--- config.mk ---
export PLATFORM = asap7
export DESIGN_NAME = cs_accumulate_resolve
export DESIGN_NICKNAME = d
export VERILOG_FILES = /design/src/rtl/cs_accumulate_resolve_pkg.sv /design/src/rtl/reducer_4_to_2.sv /design/src/rtl/cs_accumulate_resolve.sv
export SDC_FILE = /design/constraint.sdc
export NUM_CORES = 1
export LEC_CHECK = 0
export BUFFER_PORTS_ARGS = -buffer_cell BUFx3_ASAP7_75t_R
export CORE_MARGIN = 1.2
export CORE_UTILIZATION = 30
export CORNER = TC
export DETAILED_ROUTE_END_ITERATION = 8
export MAX_ROUTING_LAYER = M5
export SETUP_SLACK_MARGIN = 50.0
export SLEW_MARGIN = 30
export SYNTH_ARGS = -nofsm -noshare
export SYNTH_HDL_FRONTEND = slang
export SYNTH_HIERARCHICAL = 1
export SYNTH_MINIMUM_KEEP_SIZE = 0
export SYNTH_SLANG_ARGS = --single-unit
--- constraint.sdc ---
# times in ps, capacitances in fF
create_clock -name clk -period 440 [get_ports clk]
set_input_delay 0 -clock clk [delete_from_list [all_inputs] [get_ports clk]]
set_output_delay 0 -clock clk [all_outputs]
set_load 1 [all_outputs]
--- src/rtl/cs_accumulate_resolve_pkg.sv ---
// Shared definitions for the carry-save accumulate/resolve block: FSM encoding and chunk-count helper.
package cs_accumulate_resolve_pkg;

    localparam logic [1:0] ST_ACCUM   = 2'd0;
    localparam logic [1:0] ST_RESOLVE = 2'd1;
    localparam logic [1:0] ST_OUT     = 2'd2;

    function automatic int unsigned nchunk(input int unsigned acc_w, input int unsigned chunk);
        return acc_w / chunk;
    endfunction

endpackage

--- src/rtl/reducer_4_to_2.sv ---
// 4:2 carry-save compressor built from two full-adder rows; sum + 2*carry + 2^WIDTH*cout = w+x+y+z+cin.
module reducer_4_to_2 #(
    parameter int unsigned WIDTH = 8
) (
    input  logic [WIDTH-1:0] w,
    input  logic [WIDTH-1:0] x,
    input  logic [WIDTH-1:0] y,
    input  logic [WIDTH-1:0] z,
    input  logic             cin,
    output logic [WIDTH-1:0] sum,
    output logic [WIDTH-1:0] carry,
    output logic             cout
);

    logic [WIDTH-1:0] s1;
    logic [WIDTH-1:0] c1;
    logic [WIDTH-1:0] chain;

    // First row carries ripple exactly one position into the second row.
    assign s1    = w ^ x ^ y;
    assign c1    = (w & x) | (w & y) | (x & y);
    assign chain = {c1[WIDTH-2:0], cin};
    assign sum   = s1 ^ z ^ chain;
    assign carry = (s1 & z) | (s1 & chain) | (z & chain);
    assign cout  = c1[WIDTH-1];

endmodule

--- src/rtl/cs_accumulate_resolve.sv ---
// Accumulates carry-save beats per group, then resolves to binary with a chunked multi-cycle CPA.
module cs_accumulate_resolve
    import cs_accumulate_resolve_pkg::*;
#(
    parameter int unsigned IN_W  = 8,
    parameter int unsigned ACC_W = 24,
    parameter int unsigned CHUNK = 8,
    parameter int unsigned CNT_W = 8
) (
    input  logic             clk,
    input  logic             rst,
    input  logic             in_valid,
    output logic             in_ready,
    input  logic [IN_W-1:0]  in_sum,
    input  logic [IN_W-1:0]  in_carry,
    input  logic             in_last,
    input  logic             clear,
    output logic             out_valid,
    input  logic             out_ready,
    output logic [ACC_W-1:0] out_data,
    output logic [CNT_W-1:0] out_count
);

    localparam int unsigned NCHUNK = nchunk(ACC_W, CHUNK);
    localparam int unsigned IDX_W  = (NCHUNK > 1) ? $clog2(NCHUNK) : 1;

    if (ACC_W % CHUNK != 0) begin : g_bad_chunk
        $error("ACC_W must be a multiple of CHUNK");
    end
    if (IN_W > ACC_W) begin : g_bad_in_w
        $error("IN_W must not exceed ACC_W");
    end

    logic [1:0]       state;
    logic [1:0]       state_nxt;
    logic [ACC_W-1:0] acc_s;
    logic [ACC_W-1:0] acc_c;
    logic [CNT_W-1:0] count;
    logic [IDX_W-1:0] idx;
    logic             cy;

    logic             accept_c;
    logic             last_chunk_c;
    logic [CNT_W-1:0] count_inc_c;
    logic [ACC_W-1:0] cmp_w_c;
    logic [ACC_W-1:0] cmp_x_c;
    logic [ACC_W-1:0] cmp_sum_c;
    logic [ACC_W-1:0] cmp_carry_c;
    logic             cmp_cout_unused;
    logic [ACC_W-1:0] op_b_c;
    logic [CHUNK-1:0] a_chunk_c;
    logic [CHUNK-1:0] b_chunk_c;
    logic [CHUNK:0]   chunk_res_c;

    assign accept_c     = in_valid & in_ready;
    assign last_chunk_c = (idx == IDX_W'(NCHUNK - 1));
    assign count_inc_c  = (&count) ? count : count + CNT_W'(1);

    // A clear that coincides with a beat starts the new group from that beat alone.
    assign cmp_w_c = clear ? '0 : acc_s;
    assign cmp_x_c = clear ? '0 : (acc_c << 1);

    reducer_4_to_2 #(.WIDTH(ACC_W)) u_reducer (
        .w     (cmp_w_c),
        .x     (cmp_x_c),
        .y     (ACC_W'(in_sum)),
        .z     (ACC_W'(in_carry) << 1),
        .cin   (1'b0),
        .sum   (cmp_sum_c),
        .carry (cmp_carry_c),
        .cout  (cmp_cout_unused)
    );

    // Chunk select for the carry-propagate add; operands are frozen while resolving.
    assign op_b_c = acc_c << 1;
    always_comb begin
        a_chunk_c = '0;
        b_chunk_c = '0;
        for (int unsigned k = 0; k < NCHUNK; k++) begin
            if (idx == IDX_W'(k)) begin
                a_chunk_c = acc_s[k*CHUNK +: CHUNK];
                b_chunk_c = op_b_c[k*CHUNK +: CHUNK];
            end
        end
    end
    assign chunk_res_c = {1'b0, a_chunk_c} + {1'b0, b_chunk_c} + {{CHUNK{1'b0}}, cy};

    // Next-state logic.
    always_comb begin
        state_nxt = state;
        case (state)
            ST_ACCUM:   if (accept_c && in_last) state_nxt = ST_RESOLVE;
            ST_RESOLVE: if (last_chunk_c)        state_nxt = ST_OUT;
            ST_OUT:     if (out_ready)           state_nxt = ST_ACCUM;
            default:                             state_nxt = ST_ACCUM;
        endcase
    end

    always_ff @(posedge clk) begin
        if (rst) state <= ST_ACCUM;
        else     state <= state_nxt;
    end

    always_ff @(posedge clk) begin
        if (rst) begin
            acc_s     <= '0;
            acc_c     <= '0;
            count     <= '0;
            idx       <= '0;
            cy        <= 1'b0;
            in_ready  <= 1'b1;
            out_valid <= 1'b0;
            out_data  <= '0;
            out_count <= '0;
        end else begin
            in_ready  <= (state_nxt == ST_ACCUM);
            out_valid <= (state_nxt == ST_OUT);
            case (state)
                ST_ACCUM: begin
                    idx <= '0;
                    cy  <= 1'b0;
                    if (accept_c) begin
                        acc_s <= cmp_sum_c;
                        acc_c <= cmp_carry_c;
                        count <= clear ? CNT_W'(1) : count_inc_c;
                        if (in_last) out_count <= clear ? CNT_W'(1) : count_inc_c;
                    end else if (clear) begin
                        acc_s <= '0;
                        acc_c <= '0;
                        count <= '0;
                    end
                end
                ST_RESOLVE: begin
                    for (int unsigned k = 0; k < NCHUNK; k++) begin
                        if (idx == IDX_W'(k)) out_data[k*CHUNK +: CHUNK] <= chunk_res_c[CHUNK-1:0];
                    end
                    cy  <= chunk_res_c[CHUNK];
                    idx <= idx + IDX_W'(1);
                end
                ST_OUT: begin
                    if (out_ready) begin
                        acc_s <= '0;
                        acc_c <= '0;
                        count <= '0;
                    end
                end
                default: ;
            endcase
        end
    end

endmodule

--- asap7_excerpts/config.mk ---
# From asap7/config.mk (excerpt)
# The design's config.mk overrides what is set with ?=.
export DONT_USE_CELLS          = *x1p*_ASAP7* *xp*_ASAP7*
export DONT_USE_CELLS          += SDF* ICG*
export MIN_ROUTING_LAYER       ?= M2
export MIN_CLK_ROUTING_LAYER   ?= M4
export MAX_ROUTING_LAYER       ?= M7
--- asap7_excerpts/tech.lef ---
# From asap7/lef/asap7_tech_1x_201209.lef (excerpt)
LAYER M2
  TYPE ROUTING ;
  DIRECTION HORIZONTAL ;
  WIDTH 0.018 ;
  PITCH 0.045 0.036 ;
END M2
LAYER M3
  TYPE ROUTING ;
  DIRECTION VERTICAL ;
  PITCH 0.036 ;
  WIDTH 0.018 ;
END M3
LAYER M4
  TYPE ROUTING ;
  DIRECTION HORIZONTAL ;
  PITCH 0.048 ;
  WIDTH 0.024 ;
END M4
LAYER M5
  TYPE ROUTING ;
  DIRECTION VERTICAL ;
  PITCH 0.048 ;
  WIDTH 0.024 ;
END M5
LAYER M6
  TYPE ROUTING ;
  DIRECTION HORIZONTAL ;
  PITCH 0.064 ;
  WIDTH 0.032 ;
END M6
LAYER M7
  TYPE ROUTING ;
  DIRECTION VERTICAL ;
  PITCH 0.064 ;
  WIDTH 0.032 ;
  TYPE ROUTING ;
  DIRECTION VERTICAL ;
END M7
# From asap7/lef/asap7sc7p5t_28_R_1x_220121a.lef (excerpt)
SITE asap7sc7p5t
  CLASS CORE ;
  SIZE 0.054 BY 0.270 ;
END asap7sc7p5t
--- asap7_excerpts/setRC.tcl ---
# From asap7/setRC.tcl (excerpt)
# Resistance in kohm and capacitance in fF, per um of wire. Final timing uses extracted values instead.
set_layer_rc -layer M2 -resistance 4.62311E-02 -capacitance 1.84542E-01
set_layer_rc -layer M3 -resistance 3.63251E-02 -capacitance 1.53955E-01
set_layer_rc -layer M4 -resistance 2.03083E-02 -capacitance 1.89434E-01
set_layer_rc -layer M5 -resistance 1.93005E-02 -capacitance 1.71593E-01
set_layer_rc -layer M6 -resistance 1.18619E-02 -capacitance 1.76146E-01
set_layer_rc -layer M7 -resistance 1.25311E-02 -capacitance 1.47030E-01
set_wire_rc -signal -resistance 3.23151E-02 -capacitance 1.73323E-01
set_wire_rc -clock -resistance 5.13971E-02 -capacitance 1.44549E-01
--- asap7_excerpts/cells.lib ---
/* Parts of the Liberty data used for synthesis and timing (excerpt, values as in the source).
   Cells: for some kinds of gate, the type with the most total area after synthesis of run 1. It
   also covers part of the worst setup path after synthesis of run 1. Delay tables are given for
   some arcs of that path. Where several tables fit an arc's edges, the slowest sets its delay;
   tables that set no delay on this path are left out. Units and nominal conditions, the same in
   each file, are given once. Everything else is left out. */
/* asap7/lib/NLDM/asap7sc7p5t_AO_RVT_TT_nldm_211120.lib.gz */
library (asap7sc7p5t_AO_RVT_TT_nldm_211120) {
  delay_model : table_lookup;
  capacitive_load_unit (1,ff);
  leakage_power_unit : "1pW";
  time_unit : "1ps";
  voltage_unit : "1V";
  nom_temperature : 25;
  nom_voltage : 0.7;
  operating_conditions (PVT_0P7V_25C) {
    process : 1;
    temperature : 25;
    voltage : 0.7;
  }
  lu_table_template (delay_template_7x7_x1) {
    variable_1 : input_net_transition;
    variable_2 : total_output_net_capacitance;
  }
  cell (AO211x2_ASAP7_75t_R) {
    area : 0.23328;
    pin (Y) {
      direction : output;
      function : "(A1 * A2) + (B) + (C)";
      timing () {
        related_pin : "B";
        timing_sense : positive_unate;
        timing_type : combinational;
        when : "(A1 * !A2 * !C)";
        cell_rise (delay_template_7x7_x1) {
          index_1 ("5, 10, 20, 40, 80, 160, 320");
          index_2 ("1.44, 2.88, 5.76, 11.52, 23.04, 46.08, 92.16");
          values ( \
            "22.8319, 26.4972, 32.835, 44.5765, 67.5312, 113.19, 204.385", \
            "24.521, 28.1776, 34.5145, 46.2564, 69.2095, 114.874, 206.061", \
            "27.9248, 31.5754, 37.909, 49.658, 72.624, 118.292, 209.488", \
            "34.3342, 37.9832, 44.3515, 56.103, 79.0721, 124.762, 215.967", \
            "44.1128, 47.9803, 54.4791, 66.2751, 89.2812, 134.981, 226.185", \
            "57.8372, 62.0745, 68.8485, 80.8018, 103.736, 149.499, 240.712", \
            "77.472, 82.3174, 89.6384, 101.844, 124.909, 170.624, 261.875" \
          );
        }
      }
    }
    pin (A1) {
      direction : input;
      capacitance : 0.904652;
    }
    pin (A2) {
      direction : input;
      capacitance : 0.85239;
    }
    pin (B) {
      direction : input;
      capacitance : 0.820134;
    }
    pin (C) {
      direction : input;
      capacitance : 0.859869;
    }
  }
}
/* asap7/lib/NLDM/asap7sc7p5t_INVBUF_RVT_TT_nldm_220122.lib.gz */
library (asap7sc7p5t_INVBUF_RVT_TT_nldm_211120) {
  cell (INVx3_ASAP7_75t_R) {
    area : 0.0729;
    leakage_power () {
      value : 153.476;
    }
    pin (Y) {
      direction : output;
      function : "!A";
    }
    pin (A) {
      direction : input;
      capacitance : 1.76686;
    }
  }
}
/* asap7/lib/NLDM/asap7sc7p5t_OA_RVT_TT_nldm_211120.lib.gz */
library (asap7sc7p5t_OA_RVT_TT_nldm_211120) {
  lu_table_template (delay_template_7x7_x1) {
    variable_1 : input_net_transition;
    variable_2 : total_output_net_capacitance;
  }
  cell (OA211x2_ASAP7_75t_R) {
    area : 0.11664;
    pin (Y) {
      direction : output;
      function : "(A1 * B * C) + (A2 * B * C)";
      timing () {
        related_pin : "A2";
        timing_sense : positive_unate;
        timing_type : combinational;
        cell_rise (delay_template_7x7_x1) {
          index_1 ("5, 10, 20, 40, 80, 160, 320");
          index_2 ("1.44, 2.88, 5.76, 11.52, 23.04, 46.08, 92.16");
          values ( \
            "25.6202, 29.7488, 36.6536, 48.8495, 71.9812, 117.597, 208.579", \
            "26.9436, 31.0814, 37.9788, 50.1807, 73.312, 118.939, 209.918", \
            "29.9906, 34.1595, 41.0495, 53.2659, 76.3967, 122.02, 213", \
            "35.6082, 39.7212, 46.6285, 58.8418, 81.9002, 127.527, 218.516", \
            "43.3734, 47.622, 54.6366, 67.0652, 90.2958, 135.911, 226.918", \
            "53.8112, 58.2052, 65.3006, 77.6609, 101.165, 146.851, 237.911", \
            "66.3498, 71.3217, 78.7288, 91.3359, 114.407, 160.049, 251.19" \
          );
        }
      }
    }
    pin (A1) {
      direction : input;
      capacitance : 0.488092;
    }
    pin (A2) {
      direction : input;
      capacitance : 0.516908;
    }
    pin (B) {
      direction : input;
      capacitance : 0.393812;
    }
    pin (C) {
      direction : input;
      capacitance : 0.404454;
    }
  }
}
/* asap7/lib/NLDM/asap7sc7p5t_SEQ_RVT_TT_nldm_220123.lib */
library (asap7sc7p5t_SEQ_RVT_TT_nldm_220123) {
  cell (DFFHQNx1_ASAP7_75t_R) {
    area : 0.2916;
    leakage_power () {
      value : 229.737;
    }
    pin (QN) {
      direction : output;
      function : "IQN";
    }
    pin (CLK) {
      direction : input;
      capacitance : 0.474736;
    }
    pin (D) {
      direction : input;
      capacitance : 0.558822;
    }
    ff (IQN,IQNN) {
      clocked_on : "CLK";
      next_state : "!D";
    }
  }
}
/* asap7/lib/NLDM/asap7sc7p5t_SIMPLE_RVT_TT_nldm_211120.lib.gz */
library (asap7sc7p5t_SIMPLE_RVT_TT_nldm_211120) {
  lu_table_template (delay_template_7x7_x1) {
    variable_1 : input_net_transition;
    variable_2 : total_output_net_capacitance;
  }
  cell (AND2x2_ASAP7_75t_R) {
    area : 0.08748;
    pin (Y) {
      direction : output;
      function : "(A * B)";
      timing () {
        related_pin : "B";
        timing_sense : positive_unate;
        timing_type : combinational;
        cell_fall (delay_template_7x7_x1) {
          index_1 ("5, 10, 20, 40, 80, 160, 320");
          index_2 ("1.44, 2.88, 5.76, 11.52, 23.04, 46.08, 92.16");
          values ( \
            "19.0076, 22.1021, 27.4, 37.0981, 55.9564, 93.4625, 168.359", \
            "20.6979, 23.8095, 29.1045, 38.8141, 57.6798, 95.1968, 170.106", \
            "24.3725, 27.4639, 32.7735, 42.4365, 61.305, 98.8263, 173.737", \
            "30.8326, 34.0313, 39.3245, 49.0644, 67.8802, 105.382, 180.273", \
            "39.9316, 43.3393, 48.9381, 58.8166, 77.7734, 115.191, 190.062", \
            "52.7046, 56.5145, 62.5248, 72.6568, 91.5942, 129.17, 203.843", \
            "70.514, 74.9035, 81.5415, 92.181, 111.274, 148.692, 223.792" \
          );
        }
      }
    }
    pin (A) {
      direction : input;
      capacitance : 0.483326;
    }
    pin (B) {
      direction : input;
      capacitance : 0.526322;
    }
  }
  cell (FAx1_ASAP7_75t_R) {
    area : 0.20412;
    leakage_power () {
      value : 212.189;
    }
    pin (CON) {
      direction : output;
      function : "(!A * !B) + (!A * !CI) + (!B * !CI)";
    }
    pin (SN) {
      direction : output;
      function : "(A * B * !CI) + (A * !B * CI) + (!A * B * CI) + (!A * !B * !CI)";
    }
    pin (A) {
      direction : input;
      capacitance : 1.82696;
    }
    pin (B) {
      direction : input;
      capacitance : 1.99671;
    }
    pin (CI) {
      direction : input;
      capacitance : 1.49446;
    }
  }
  cell (NOR2x1_ASAP7_75t_R) {
    area : 0.08748;
    leakage_power () {
      value : 82.0628;
    }
    pin (Y) {
      direction : output;
      function : "(!A * !B)";
    }
    pin (A) {
      direction : input;
      capacitance : 1.00136;
    }
    pin (B) {
      direction : input;
      capacitance : 1.01718;
    }
  }
}
# Yosys cells after proc, flatten, opt, wreduce, memory -nomap -nowiden
# Index checks and enable logic that the tools add are counted.
[word_totals]
regBits = 94
inputBits = 22
out_inout_bits = 34
wordCells = 77
[op_classes]
add_sub_neg = 4
eq_ne = 7
n_mux = 26
n_bitwise = 15
reduce_logical = 13
[op_table]
columns = ["cell", "n"]
rows = [
  ["$mux 24", 4],
  ["$or 23x23->23", 4],
  ["$mux 8", 11],
  ["$pmux 24 s2", 1],
  ["$xor 24x24->24", 2],
  ["$and 23x23->23", 2],
  ["$and 23x8->23", 2],
  ["$mux 23", 2],
  ["$pmux 23 s2", 1],
  ["$xor 24x8->24", 1],
  ["$xor 24x9->24", 1],
  ["$and 23x9->23", 1],
  ["$and 9x23->23", 1],
  ["$pmux 8 s2", 1],
  ["$add 8x8->9", 1],
  ["$add 9x1->9", 1],
  ["$add 8x1->8 const B", 1],
  ["$reduce_and 2->1", 4],
  ["$reduce_and 8->1", 1],
  ["$eq 2x2->1 const B", 3],
  ["$logic_not 2->1", 3],
  ["$mux 2", 3],
  ["$pmux 2 s3", 1],
  ["$reduce_and 3->1", 2],
  ["9 further kinds", 11],
]

# Longest topological paths before layout
# Gate-level depths: netlist of run 1.
[logic_depth]
word_depth = 9
ltp_mapped = 13
mapped_depth_nobuf = 11

# Hierarchy
# The synthesis of run 1 kept the hierarchy.
[modules_own_cells]
columns = ["module", "n_inst", "cells_each", "area_per_inst_um2", "seq_area_each_um2"]
rows = [
  ["cs_accumulate_resolve", 1, 643, 79.257, 27.119],
  ["reducer_4_to_2", 1, 188, 20.004, 0.000],
]

# Worst setup path after synthesis of run 1
# No wires, ideal clock.
[synth_timing]
path_type = "reg-to-reg"
from = "register idx[0]"
to = "register out_data[14]"
setup_ps = 19.5
arrival_ps = 399.6
t_required_ps = 420.5
path_slack_ps = 20.9
path_stages_with_launch = 14
path_buffers = 2
synth_period_minus_slack_ps = 419.1
cell_sequence = "DFFHQNx1 > BUFx12f > BUFx2 > AND2x2 > AO21x1 > OA22x2 > FAx1 > FAx1 > INVx1 > OR3x1 > AND4x1 > OA21x2 > OA211x2 > AO211x2"
[synth_via]
elab_chain_cells = 6
elab_cells_between_ends = 12
classes_between = "2 x add/sub; 2 x eq/ne; 6 x mux; 2 x reduce/logical"
[synth_rtl]
columns = ["element", "line_no", "text"]
rows = [
  ["start, declared", "cs_accumulate_resolve.sv:39", "logic [IDX_W-1:0] idx;"],
  ["start signal, assigned", "cs_accumulate_resolve.sv:138", "idx <= idx + IDX_W'(1);"],
  ["$logic_not 2->1", "cs_accumulate_resolve.sv:80", "if (idx == IDX_W'(k)) begin"],
  ["$mux 8 (3 in series)", "cs_accumulate_resolve.sv:80", ""],
  ["$add 8x8->9", "cs_accumulate_resolve.sv:86", "assign chunk_res_c = {1'b0, a_chunk_c} + {1'b0, b_chunk_c} + {{CHUNK{1'b0}}, cy};"],
  ["$add 9x1->9", "cs_accumulate_resolve.sv:86", ""],
  ["end signal, assigned by index", "cs_accumulate_resolve.sv:135", "if (idx == IDX_W'(k)) out_data[k*CHUNK +: CHUNK] <= chunk_res_c[CHUNK-1:0];"],
  ["end, declared", "cs_accumulate_resolve.sv:20", "output logic [ACC_W-1:0] out_data,"],
]
# Several ways; a longest one is shown, not always the timed one.
# A chain may end at the register's enable or synchronous reset.

# Worst setup path after layout of run 1
[layout_timing]
from = "register idx[0]"
to = "register out_data[22]"
# Same word-level chain as after synthesis.

# Use of the excerpt's cells after synthesis of run 1
[synth_cells_by_type]
columns = ["cell", "n", "area_um2"]
rows = [
  ["DFFHQNx1", 93, 27.119],
  ["INVx3", 141, 10.279],
  ["FAx1", 50, 10.206],
  ["NOR2x1", 103, 9.010],
  ["AND2x2", 79, 6.911],
  ["OA211x2", 24, 2.799],
  ["AO211x2", 9, 2.100],
  ["other types (31)", 332, 30.837],
  ["total", 831, 99.261],
]

# Cell delays on the worst setup path before layout of run 1
# No wires, ideal clock.
[synth_path_start]
path_type = "reg-to-reg"
launch_clk_at_ps = 0.0
[synth_path_arcs]
columns = ["cell", "arc", "edge_in_out", "input_slew_ps", "load_fF", "cell_delay_ps"]
rows = [
  ["DFFHQNx1", "CLK -> QN", "rise -> fall", 0.0, 2.34, 54.1],
  ["BUFx12f", "A -> Y", "fall -> fall", 31.2, 8.74, 26.2],
  ["BUFx2", "A -> Y", "fall -> fall", 11.1, 6.21, 29.6],
  ["AND2x2", "B -> Y", "fall -> fall", 25.1, 0.57, 24.1],
  ["AO21x1", "B -> Y", "fall -> fall", 7.8, 0.50, 20.6],
  ["OA22x2", "B1 -> Y", "fall -> fall", 9.0, 2.00, 28.6],
  ["FAx1", "B -> CON", "fall -> rise", 13.9, 1.98, 33.4],
  ["FAx1", "CI -> CON", "rise -> fall", 55.8, 1.59, 34.3],
  ["INVx1", "A -> Y", "fall -> rise", 41.7, 1.18, 19.2],
  ["OR3x1", "A -> Y", "rise -> rise", 21.7, 0.57, 17.5],
  ["AND4x1", "D -> Y", "rise -> rise", 8.8, 1.04, 32.1],
  ["OA21x2", "A1 -> Y", "rise -> rise", 17.6, 3.02, 29.0],
  ["OA211x2", "A2 -> Y", "rise -> rise", 19.0, 0.81, 27.8],
  ["AO211x2", "B -> Y", "rise -> rise", 11.9, 0.56, 22.9],
]
[synth_path_end]
arrival_ps = 399.6
t_required_ps = 420.5
path_slack_ps = 20.9

==> metrics.txt, run 1 <==
Detail Route M4 WL ~85 um; Final ANT Viol Nets 0; Peak VDD IR ~0.0020 V; H-tree depth 3; WP data arrival 450 ps; Core Region ~320 um2; Gate Count Post-Synth 830; global-route wire length before repair ~3000 um; PwrDens 6060 nW/um2; DR vias 6,285; IO Port Bufs 55; Worst-path clk slew about 28 ps; crit share post-route 90.0%; CTS buffer count 9; clock insertion delay at the later pin of the skew report about 67 ps; Bufs on Longest Clock Path 2; CP bufs+invs 1; RSZ-0062 raised after global routing true; Leak Pwr roughly 110 nW; Post-DP HPWL 1350 um; Post-Route WL around 1900 um; WL M3 920 um; io pins 56; Initial Utilization 30.8%; Placed Cells 1,016; Setup TNS 0 ps; worst hold path depth 4; DR vias/cell 5.96; Setup violations, final 0; maxcap violations 0; CP endpoint kind register; Die Span X slightly above 20 um; FP Rows 66; filler cell count about 1,600; crit path cell chain AND2x4, AO21x1, OA22x2, FAx1, FAx1, INVx1, OR3x1, AND4x1, OA21x2, OA211x2, AO211x2; Total GRT Usage under 10%; Rel. slew slack 48.6%; critical path depth 11; share of cells above drive strength 1 43.9%; Routed WL per cell roughly 1.8 um; Worst Path Max Fanout 5; family with the most delay on the worst path compound AO/OA/AOI/OAI gates; CTS tree built; kind of start point of the critical path register; clock root buffer BUFx4; Syn Area/Cell 0.120 um2; worst-margin pin slew 164 ps; Die Ht 20.6 um; commonest non-fill, non-tap cell in the layout INVx3; Final min period roughly 400 ps; Fin Clk Skew ~5.8 ps; Max Slew Vio Count 0; Req. time, crit path a little under 500 ps; CP peak stage delay 81 ps; YS warnings 33; commonest cells after routing, fill and taps aside INVx3 (141), NOR2x1 (103), DFFHQNx1 (92); global placement routability congestion a little under 0.6; initial drt markers 154; slowest cell on the critical path DFFHQNx2; vias in the first global route 6,177; clock sink total 93; Finished Layout Cells 1,054; Setup CP Type reg2reg; drt drc 0; worst reg-to-reg path cell count 11; Final nets slightly below 1,000; hold crit path type in2reg; Pre-Repair DR Iteration Count 4; FMAX between 2000 and 3000 MHz; final hold violations 0; P&R area growth vs syn 11.5%; status finished clean; Cell Area, Synth 99.2 um2; Ant. Diodes 0; gr ovfl total 0; most frequent CP cell FAx1; M2 Wirelength 809 um; largest net degree at the start of global routing 56; DIE AREA 424 um2
[routing by layer]
| layer | track usage, % | vias to the layer above | part of all wire (%) |
|---|---|---|---|
| M1 | - | 2583 | - |
| M2 | 12.7 | 3462 | 44 |
| M3 | 11.2 | 204 | 50 |
| M4 | 0.987 | 36 | 4.6 |
| M5 | 1.16 | 0 | 1.9 |
| M6 | - | 0 | 0 |
| M7 | - | - | 0 |
[worst register-to-register path: cells and delay by family, from the launching register on]
kind	cells	stage delay (ps)
buffers and inverters	1	20
AOI/OAI and AO/OA	5	134
adders and majority gates	2	68
DFF	1	81
and+or+nand+nor	3	83
[area by class of cell]
class                   instances  area [um2]  share of cell area [%]
multi-input cells             494        55.5                    50.2
flip-flops and latches         93        27.1                    24.5
inverters                     198        12.8                    11.5
repair buffers                 87        7.73                    6.99
well taps                     132        3.85                    3.48
clock buffers                  15        2.03                    1.83
tie cells                      34        1.49                    1.34
clock inverters                 1      0.0729                  0.0659
[through the flow]
stage / cell area (um2) / power (mW) / utilization, % / setup WS, ps / hold WS (ps)
after CTS: 110 / 0.674 / 34.2 / 45.7 / 1.29
final: 111 / 0.670 / 34.3 / 44.2 / 3.09
after detailed placement: 107 / 0.504 / 33.1 / 31.2 / 33.1
after global routing: 111 / 0.693 / 34.3 / 33.5 / 0.236
after global placement: 107 / 0.504 / 33.1 / 36.3 / 33.5
after floorplan: 101 / 0.480 / - / 42.2 / 15.2
[where the power goes]
| group | total (mW) | switching (mW) | internal [mW] |
|---|---|---|---|
| clock network | 0.174 | 0.0860 | 0.0879 |
| logic | 0.209 | 0.113 | 0.0964 |
| registers | 0.287 | 0.0161 | 0.271 |
| total | 0.670 | 0.215 | 0.455 |
[registers in the layout, summed over array words and instances, names as in the netlist]
name / cells
acc_c: 23
acc_s: 24
count: 8
cy: 1
idx: 2
in_ready: 1
out_count: 8
out_data: 24
state: 2
[path summary, 6_finish.rpt]
| check | start | to | slack, ps |
|---|---|---|---|
| worst max-delay path | idx[0]$_SDFFE_PP0P_ | out_data[22]$_SDFFE_PP0P_ | 44 |
| worst min-delay path | rst | state[0]$_SDFF_PP0_ | 3 |
| worst max register to register | idx[0]$_SDFFE_PP0P_ | out_data[22]$_SDFFE_PP0P_ | 44 |
| worst min register to register | out_count[4]$_SDFFE_PP0P_ | out_count[4]$_SDFFE_PP0P_ | 58 |
[repair_timing]
| action | CTS | global route |
|---|---|---|
| endpoints found under the setup margin | 7 | 7 |
| endpoints found under the hold margin | 39 | 1 |
| resized for setup | 1 | 1 |
| hold buffers | 19 | 1 |
| pin swaps | 0 | 3 |
| setup buffers | 1 | 1 |
No activity file was read; power rests on OpenSTA's default activity.
==> inputs of run 2 (changes only) <==
==> constraint.sdc (replaced) <==
# times in ps, capacitances in fF
create_clock -name clk -period 440 [get_ports clk]
set_input_delay 66 -clock clk [delete_from_list [all_inputs] [get_ports clk]]
set_output_delay 66 -clock clk [all_outputs]
set_load 1 [all_outputs]
==> run 2 against run 1 <==
  * Cell count down 1.0%
  * Sequential power about the same
  * Flip-flop and latch count unchanged
  * Die area unchanged
  * Sequential share of layout area up 0.12 points
  * Cell area down 0.47%
  * Hold slack better by 22 ps
==> metrics.txt, run 2 (synthesized netlist as in run 1, its figures left out) <==
status finished clean; final hold violations 0; Post-Route WL 1800 um; DR vias/cell 5.91; Leak Pwr 105 nW; kind of start point of the critical path register; Final nets 978; worst hold path depth 3; clock sink total 93; reg2reg end out_data[14]$_SDFFE_PP0P_; vias in the first global route 5,863; drt drc 0; initial drt markers 136; Die Ht 20.6 um; Max Slew Vio Count 0; IO Port Bufs 55; Total GRT Usage 6.84%; H-tree depth 3; hold_sp out_ready; worst reg-to-reg path cell count 11; gr ovfl total 0; Setup TNS 0 ps; crit share post-route 88.2%; hold crit path type in2reg; Largest regs acc_s x24, out_data x24, acc_c x23; DR vias 6,166; CTS buffer count 9; Routed WL per cell around 1.7 um; CTS tree built; FMAX 2580 MHz; PnR worst setup slack between 50 and 60 ps; M2 Wirelength about 800 um; Final min period 388 ps; Placed Cells 1,021; Bufs on Longest Clock Path 2; family with the most delay on the worst path compound AO/OA/AOI/OAI gates; Req. time, crit path 496 ps; io pins between 50 and 60; maxcap violations 0; Ant. Diodes 0; clock root buffer BUFx4; WP data arrival about 440 ps; Placed Instance Area between 100 and 150 um2; WL M3 874 um; worst reg-to-reg setup slack 52 ps; post-route core utilization 34.2%; Worst Path Max Fanout 5; Final ANT Viol Nets 0; DIE AREA 424 um2; dpl ws 35.7 ps; crit path cell chain BUFx6f, OR3x1, OA21x2, FAx1, FAx1, INVx1, OR3x1, AND4x1, OA21x2, OA211x2, AO211x2; clock insertion delay at the later pin of the skew report between 60 and 70 ps; RSZ-0062 raised after global routing true; Die Span X 20.6 um; Pre-Repair DR Iteration Count 3; Initial Utilization a little under a third; global-route wire length before repair 2950 um; commonest cells after routing, fill and taps aside INVx3 (141), NOR2x1 (103), DFFHQNx1 (92); Post-DP HPWL around 1400 um; slowest cell on the critical path DFFHQNx2; Rel. slew slack 62.2%; Fin Clk Skew 4.92 ps; commonest non-fill, non-tap cell in the layout INVx3; Worst Hold End state[1]$_SDFF_PP0_; fin area between 100 and 150 um2; Peak VDD IR around 0.0021 V; CP bufs+invs 2; CP peak stage delay 75 ps; Setup violations, final 0; Setup CP Type reg2reg; global placement routability congestion 0.581; P&R area growth vs syn 11.0%; Core Region about 320 um2; CP endpoint kind register; share of cells above drive strength 1 between 40% and 50%; Detail Route M4 WL a little under 100 um; FP Rows between 60 and 70; R2R Path Start idx[0]$_SDFFE_PP0P_; largest net degree at the start of global routing 57; PwrDens 6100 nW/um2; Worst-path clk slew 29 ps; Finished Layout Cells 1,043; worst-margin pin slew between 100 and 150 ps
==> run 2: cell count changes in the layout (fill, tap and decap cells not counted), sizes merged <==
cell / delta
INV: +2
BUF: -14
CKINVDC: +1
==> run 2: layout make-up <==
type,instances,area (um2)
Fill cell,1537,212
Multi-Input combinational cell,494,55.5
Sequential cell,93,27.1
Inverter,198,12.8
Timing Repair Buffer,76,6.94
Tap cell,132,3.85
Clock buffer,12,1.76
Tie cell,34,1.49
Clock inverter,4,0.598
==> run 2: worst max-delay path by stage <==
stage | start | end | cells past startpoint
6_report | idx[0]$_SDFFE_PP0P_ | out_data[14]$_SDFFE_PP0P_ | 11
5_1_grt | idx[0]$_SDFFE_PP0P_ | out_data[14]$_SDFFE_PP0P_ | 11
4_1_cts | idx[0]$_SDFFE_PP0P_ | out_data[14]$_SDFFE_PP0P_ | 11
3_5_place_dp | idx[0]$_SDFFE_PP0P_ | out_data[14]$_SDFFE_PP0P_ | 11
3_3_place_gp | idx[0]$_SDFFE_PP0P_ | out_data[14]$_SDFFE_PP0P_ | 11
2_1_floorplan | idx[1]$_SDFFE_PP0P_ | out_data[14]$_SDFFE_PP0P_ | 12
==> run 2: routing by layer <==
layer | vias to the layer above | track usage, % | share of wire, %
M1 | 2559 | - | -
M2 | 3394 | 12.6 | 44
M3 | 183 | 10.5 | 49
M4 | 30 | 1.40 | 5.4
M5 | 0 | 0.998 | 1.7
M6 | 0 | - | 0
M7 | - | - | 0
==> run 2: power by group <==
group	internal, mW	switching (mW)	total (mW)
logic	0.0958	0.112	0.208
registers	0.271	0.0162	0.287
clock network	0.0840	0.0924	0.176
total	0.451	0.220	0.671
==> run 2: what timing repair did <==
action / in CTS / in global routing
setup buffers: 5 / 1
endpoints found under the hold margin: 0 / 0
setup endpoints to repair: 6 / 7
hold buffers: 0 / 0
pin swaps: 2 / 5
gates resized for setup: 1 / 0
==> run 2: metrics by stage <==
stage,hold slack [ps],power [mW]
2_1_floorplan,56.5,0.480
3_3_place_gp,58.5,0.505
3_5_place_dp,58.7,0.506
4_1_cts,22.4,0.676
5_1_grt,20.0,0.695
6_report,25.4,0.671
==> run 2: tightest hold or removal path, stage by stage <==
cell     delay [ps]
BUFx3            14
OR3x1            17
AOI21x1          11
==> inputs of run 3 (changes only) <==
- CORE_UTILIZATION: 30 -> 61
- PLACE_DENSITY: default -> 0.82
==> run 3 against run 2 <==
  * Power grew 2.9%
  * Clock skew grew 0.46 ps
  * Combinational power is essentially flat
  * Sequential power about the same
  * Global-route usage up 5.3 points
  * Routed wire length is 4.5% lower
  * Critical path depth rose by 1
  * Die area fell by 46%
  * Via count grew 2.6%
==> metrics.txt, run 3 (synthesized netlist as in run 1, its figures left out) <==
FMAX 2530 MHz; largest net degree at the start of global routing 57; worst-margin pin slew 116 ps; Leak Pwr ~110 nW; crit share post-route roughly nine tenths; Setup CP Type reg2reg; Rel. slew slack 63.6%; RSZ-0062 raised after global routing true; H-tree depth 3; Total GRT Usage 12.2%; Die Span X 15.2 um; DIE AREA 230 um2; Power, Total 0.691 mW; Req. time, crit path 494 ps; Pre-Repair DR Iteration Count 4; CP endpoint kind register; Ant. Diodes 0; IO Port Bufs 55; commonest non-fill, non-tap cell in the layout INVx3; Switch Pwr 0.215 mW; kind of start point of the critical path register; Pint ~0.48 mW; WP data arrival 449 ps; Setup violations, final 0; CTS tree built; Clk pwr share ~28%; global-route wire length before repair roughly 2800 um; DR vias 6,324; clock root buffer BUFx4; Fin Clk Skew 5.37 ps; Die Ht about 15 um; Post-Route WL approximately 1700 um; hold_buf cts 0; P&R area growth vs syn 10.1%; slowest cell on the critical path DFFHQNx1; fin area roughly 110 um2; CP peak stage delay 74 ps; Peak VDD IR 0.00227 V; Max Slew Vio Count 0; Final min period 395 ps; Largest regs acc_s x24, out_data x24, acc_c x23; Worst-path clk slew 28 ps; Flop pwr share 41.6%; final hold violations 0; global placement routability congestion a little over 0.6; Final nets 976; Core Region roughly 160 um2; PwrDens 6330 nW/um2; Final ANT Viol Nets 0; Routed WL per cell about 1.7 um; gr ovfl total 0; commonest cells after routing, fill and taps aside INVx3 (140), NOR2x1 (103), DFFHQNx1 (93); Placed Instance Area 106 um2; share of cells above drive strength 1 43.0%; Worst Path Max Fanout 5; vias in the first global route 6,156; Hold Slack 27.3 ps; Placed Cells 978; clock insertion delay at the later pin of the skew report 67 ps; maxcap violations 0; cts repair resizes 0; Bufs on Longest Clock Path 2; Finished Layout Cells approximately 1,000; Combinational Power Share 30.1%; clock sink total 93; Setup TNS 0 ps; CTS buffer count 9; FP Rows 46; drt drc 0; io pins 56; initial drt markers 193; Post-DP HPWL roughly 1300 um; status finished clean; DR vias/cell 6.32; hold crit path type in2reg; Initial Utilization 62.9%; crit path cell chain BUFx6f, INVx3, AO21x1, OA22x2, FAx1, FAx1, INVx1, OR3x1, AND4x1, OA21x2, OA211x2, AO211x2; Sw Ratio a little under a third; most frequent CP cell FAx1
run 3: cell types whose count changed in the layout (fill, tap and decap cells not counted), sizes merged:
cell	previous run	this run
INV	201	198
BUF	88	89
run 3: path summary, 6_finish.rpt:
check                                          startpoint                        end  slack (ps)  depth (start not counted)
worst max-delay path                  idx[0]$_SDFFE_PP0P_  out_data[14]$_SDFFE_PP0P_          45                         12
worst min-delay path                            out_ready        state[1]$_SDFF_PP0_          27                          3
worst max register to register        idx[0]$_SDFFE_PP0P_  out_data[14]$_SDFFE_PP0P_          45                         12
worst min register to register  out_count[4]$_SDFFE_PP0P_  out_count[4]$_SDFFE_PP0P_          58                          1
run 3: cell type report:
type	instances	area, um2
inverter	198	12.8
clock buffer	15	2.39
multi-input combinational	494	55.5
fill	767	48.4
tie	34	1.49
clock inverter	1	0.321
tap	92	2.68
timing repair buffer	74	6.87
sequential	93	27.1
run 3: what timing repair did:
action,CTS,global route
endpoints found under the setup margin,7,7
pin swaps,3,6
cloned,1,0
setup buffers,6,0
run 3: per-layer routing:
layer	global-route usage [%]	vias to the layer above	wire (um)
M1	-	2556	-
M2	20.1	3426	639
M3	20.6	298	891
M4	2.01	44	144
M5	2.40	0	44
M6	-	0	0
M7	-	-	0
run 3: critical path: cells and delay by family (launching register included):
family                     cells  cell delay, ps
DFF                            1              74
AOI/OAI and AO/OA              5             133
buffers and inverters          3              54
and+or+nand+nor                2              51
adders and majority gates      2              70
run 3: power groups by stage:
stage               clock network (mW)  logic, mW  registers (mW)
floorplan                            0      0.185           0.295
global placement                     0      0.203           0.298
detailed placement                   0      0.206           0.298
CTS                              0.198      0.209           0.287
global route                     0.204      0.218           0.288
finish                           0.196      0.208           0.287
run 3: metrics by stage:
| step | util (%) | setup slack [ps] |
|---|---|---|
| after floorplan | - | 42.2 |
| after global placement | 67.1 | 39.4 |
| after detailed placement | 67.1 | 31.7 |
| after CTS | 69.3 | 45.2 |
| after global routing | 69.3 | 35.2 |
| final | 69.3 | 45.1 |
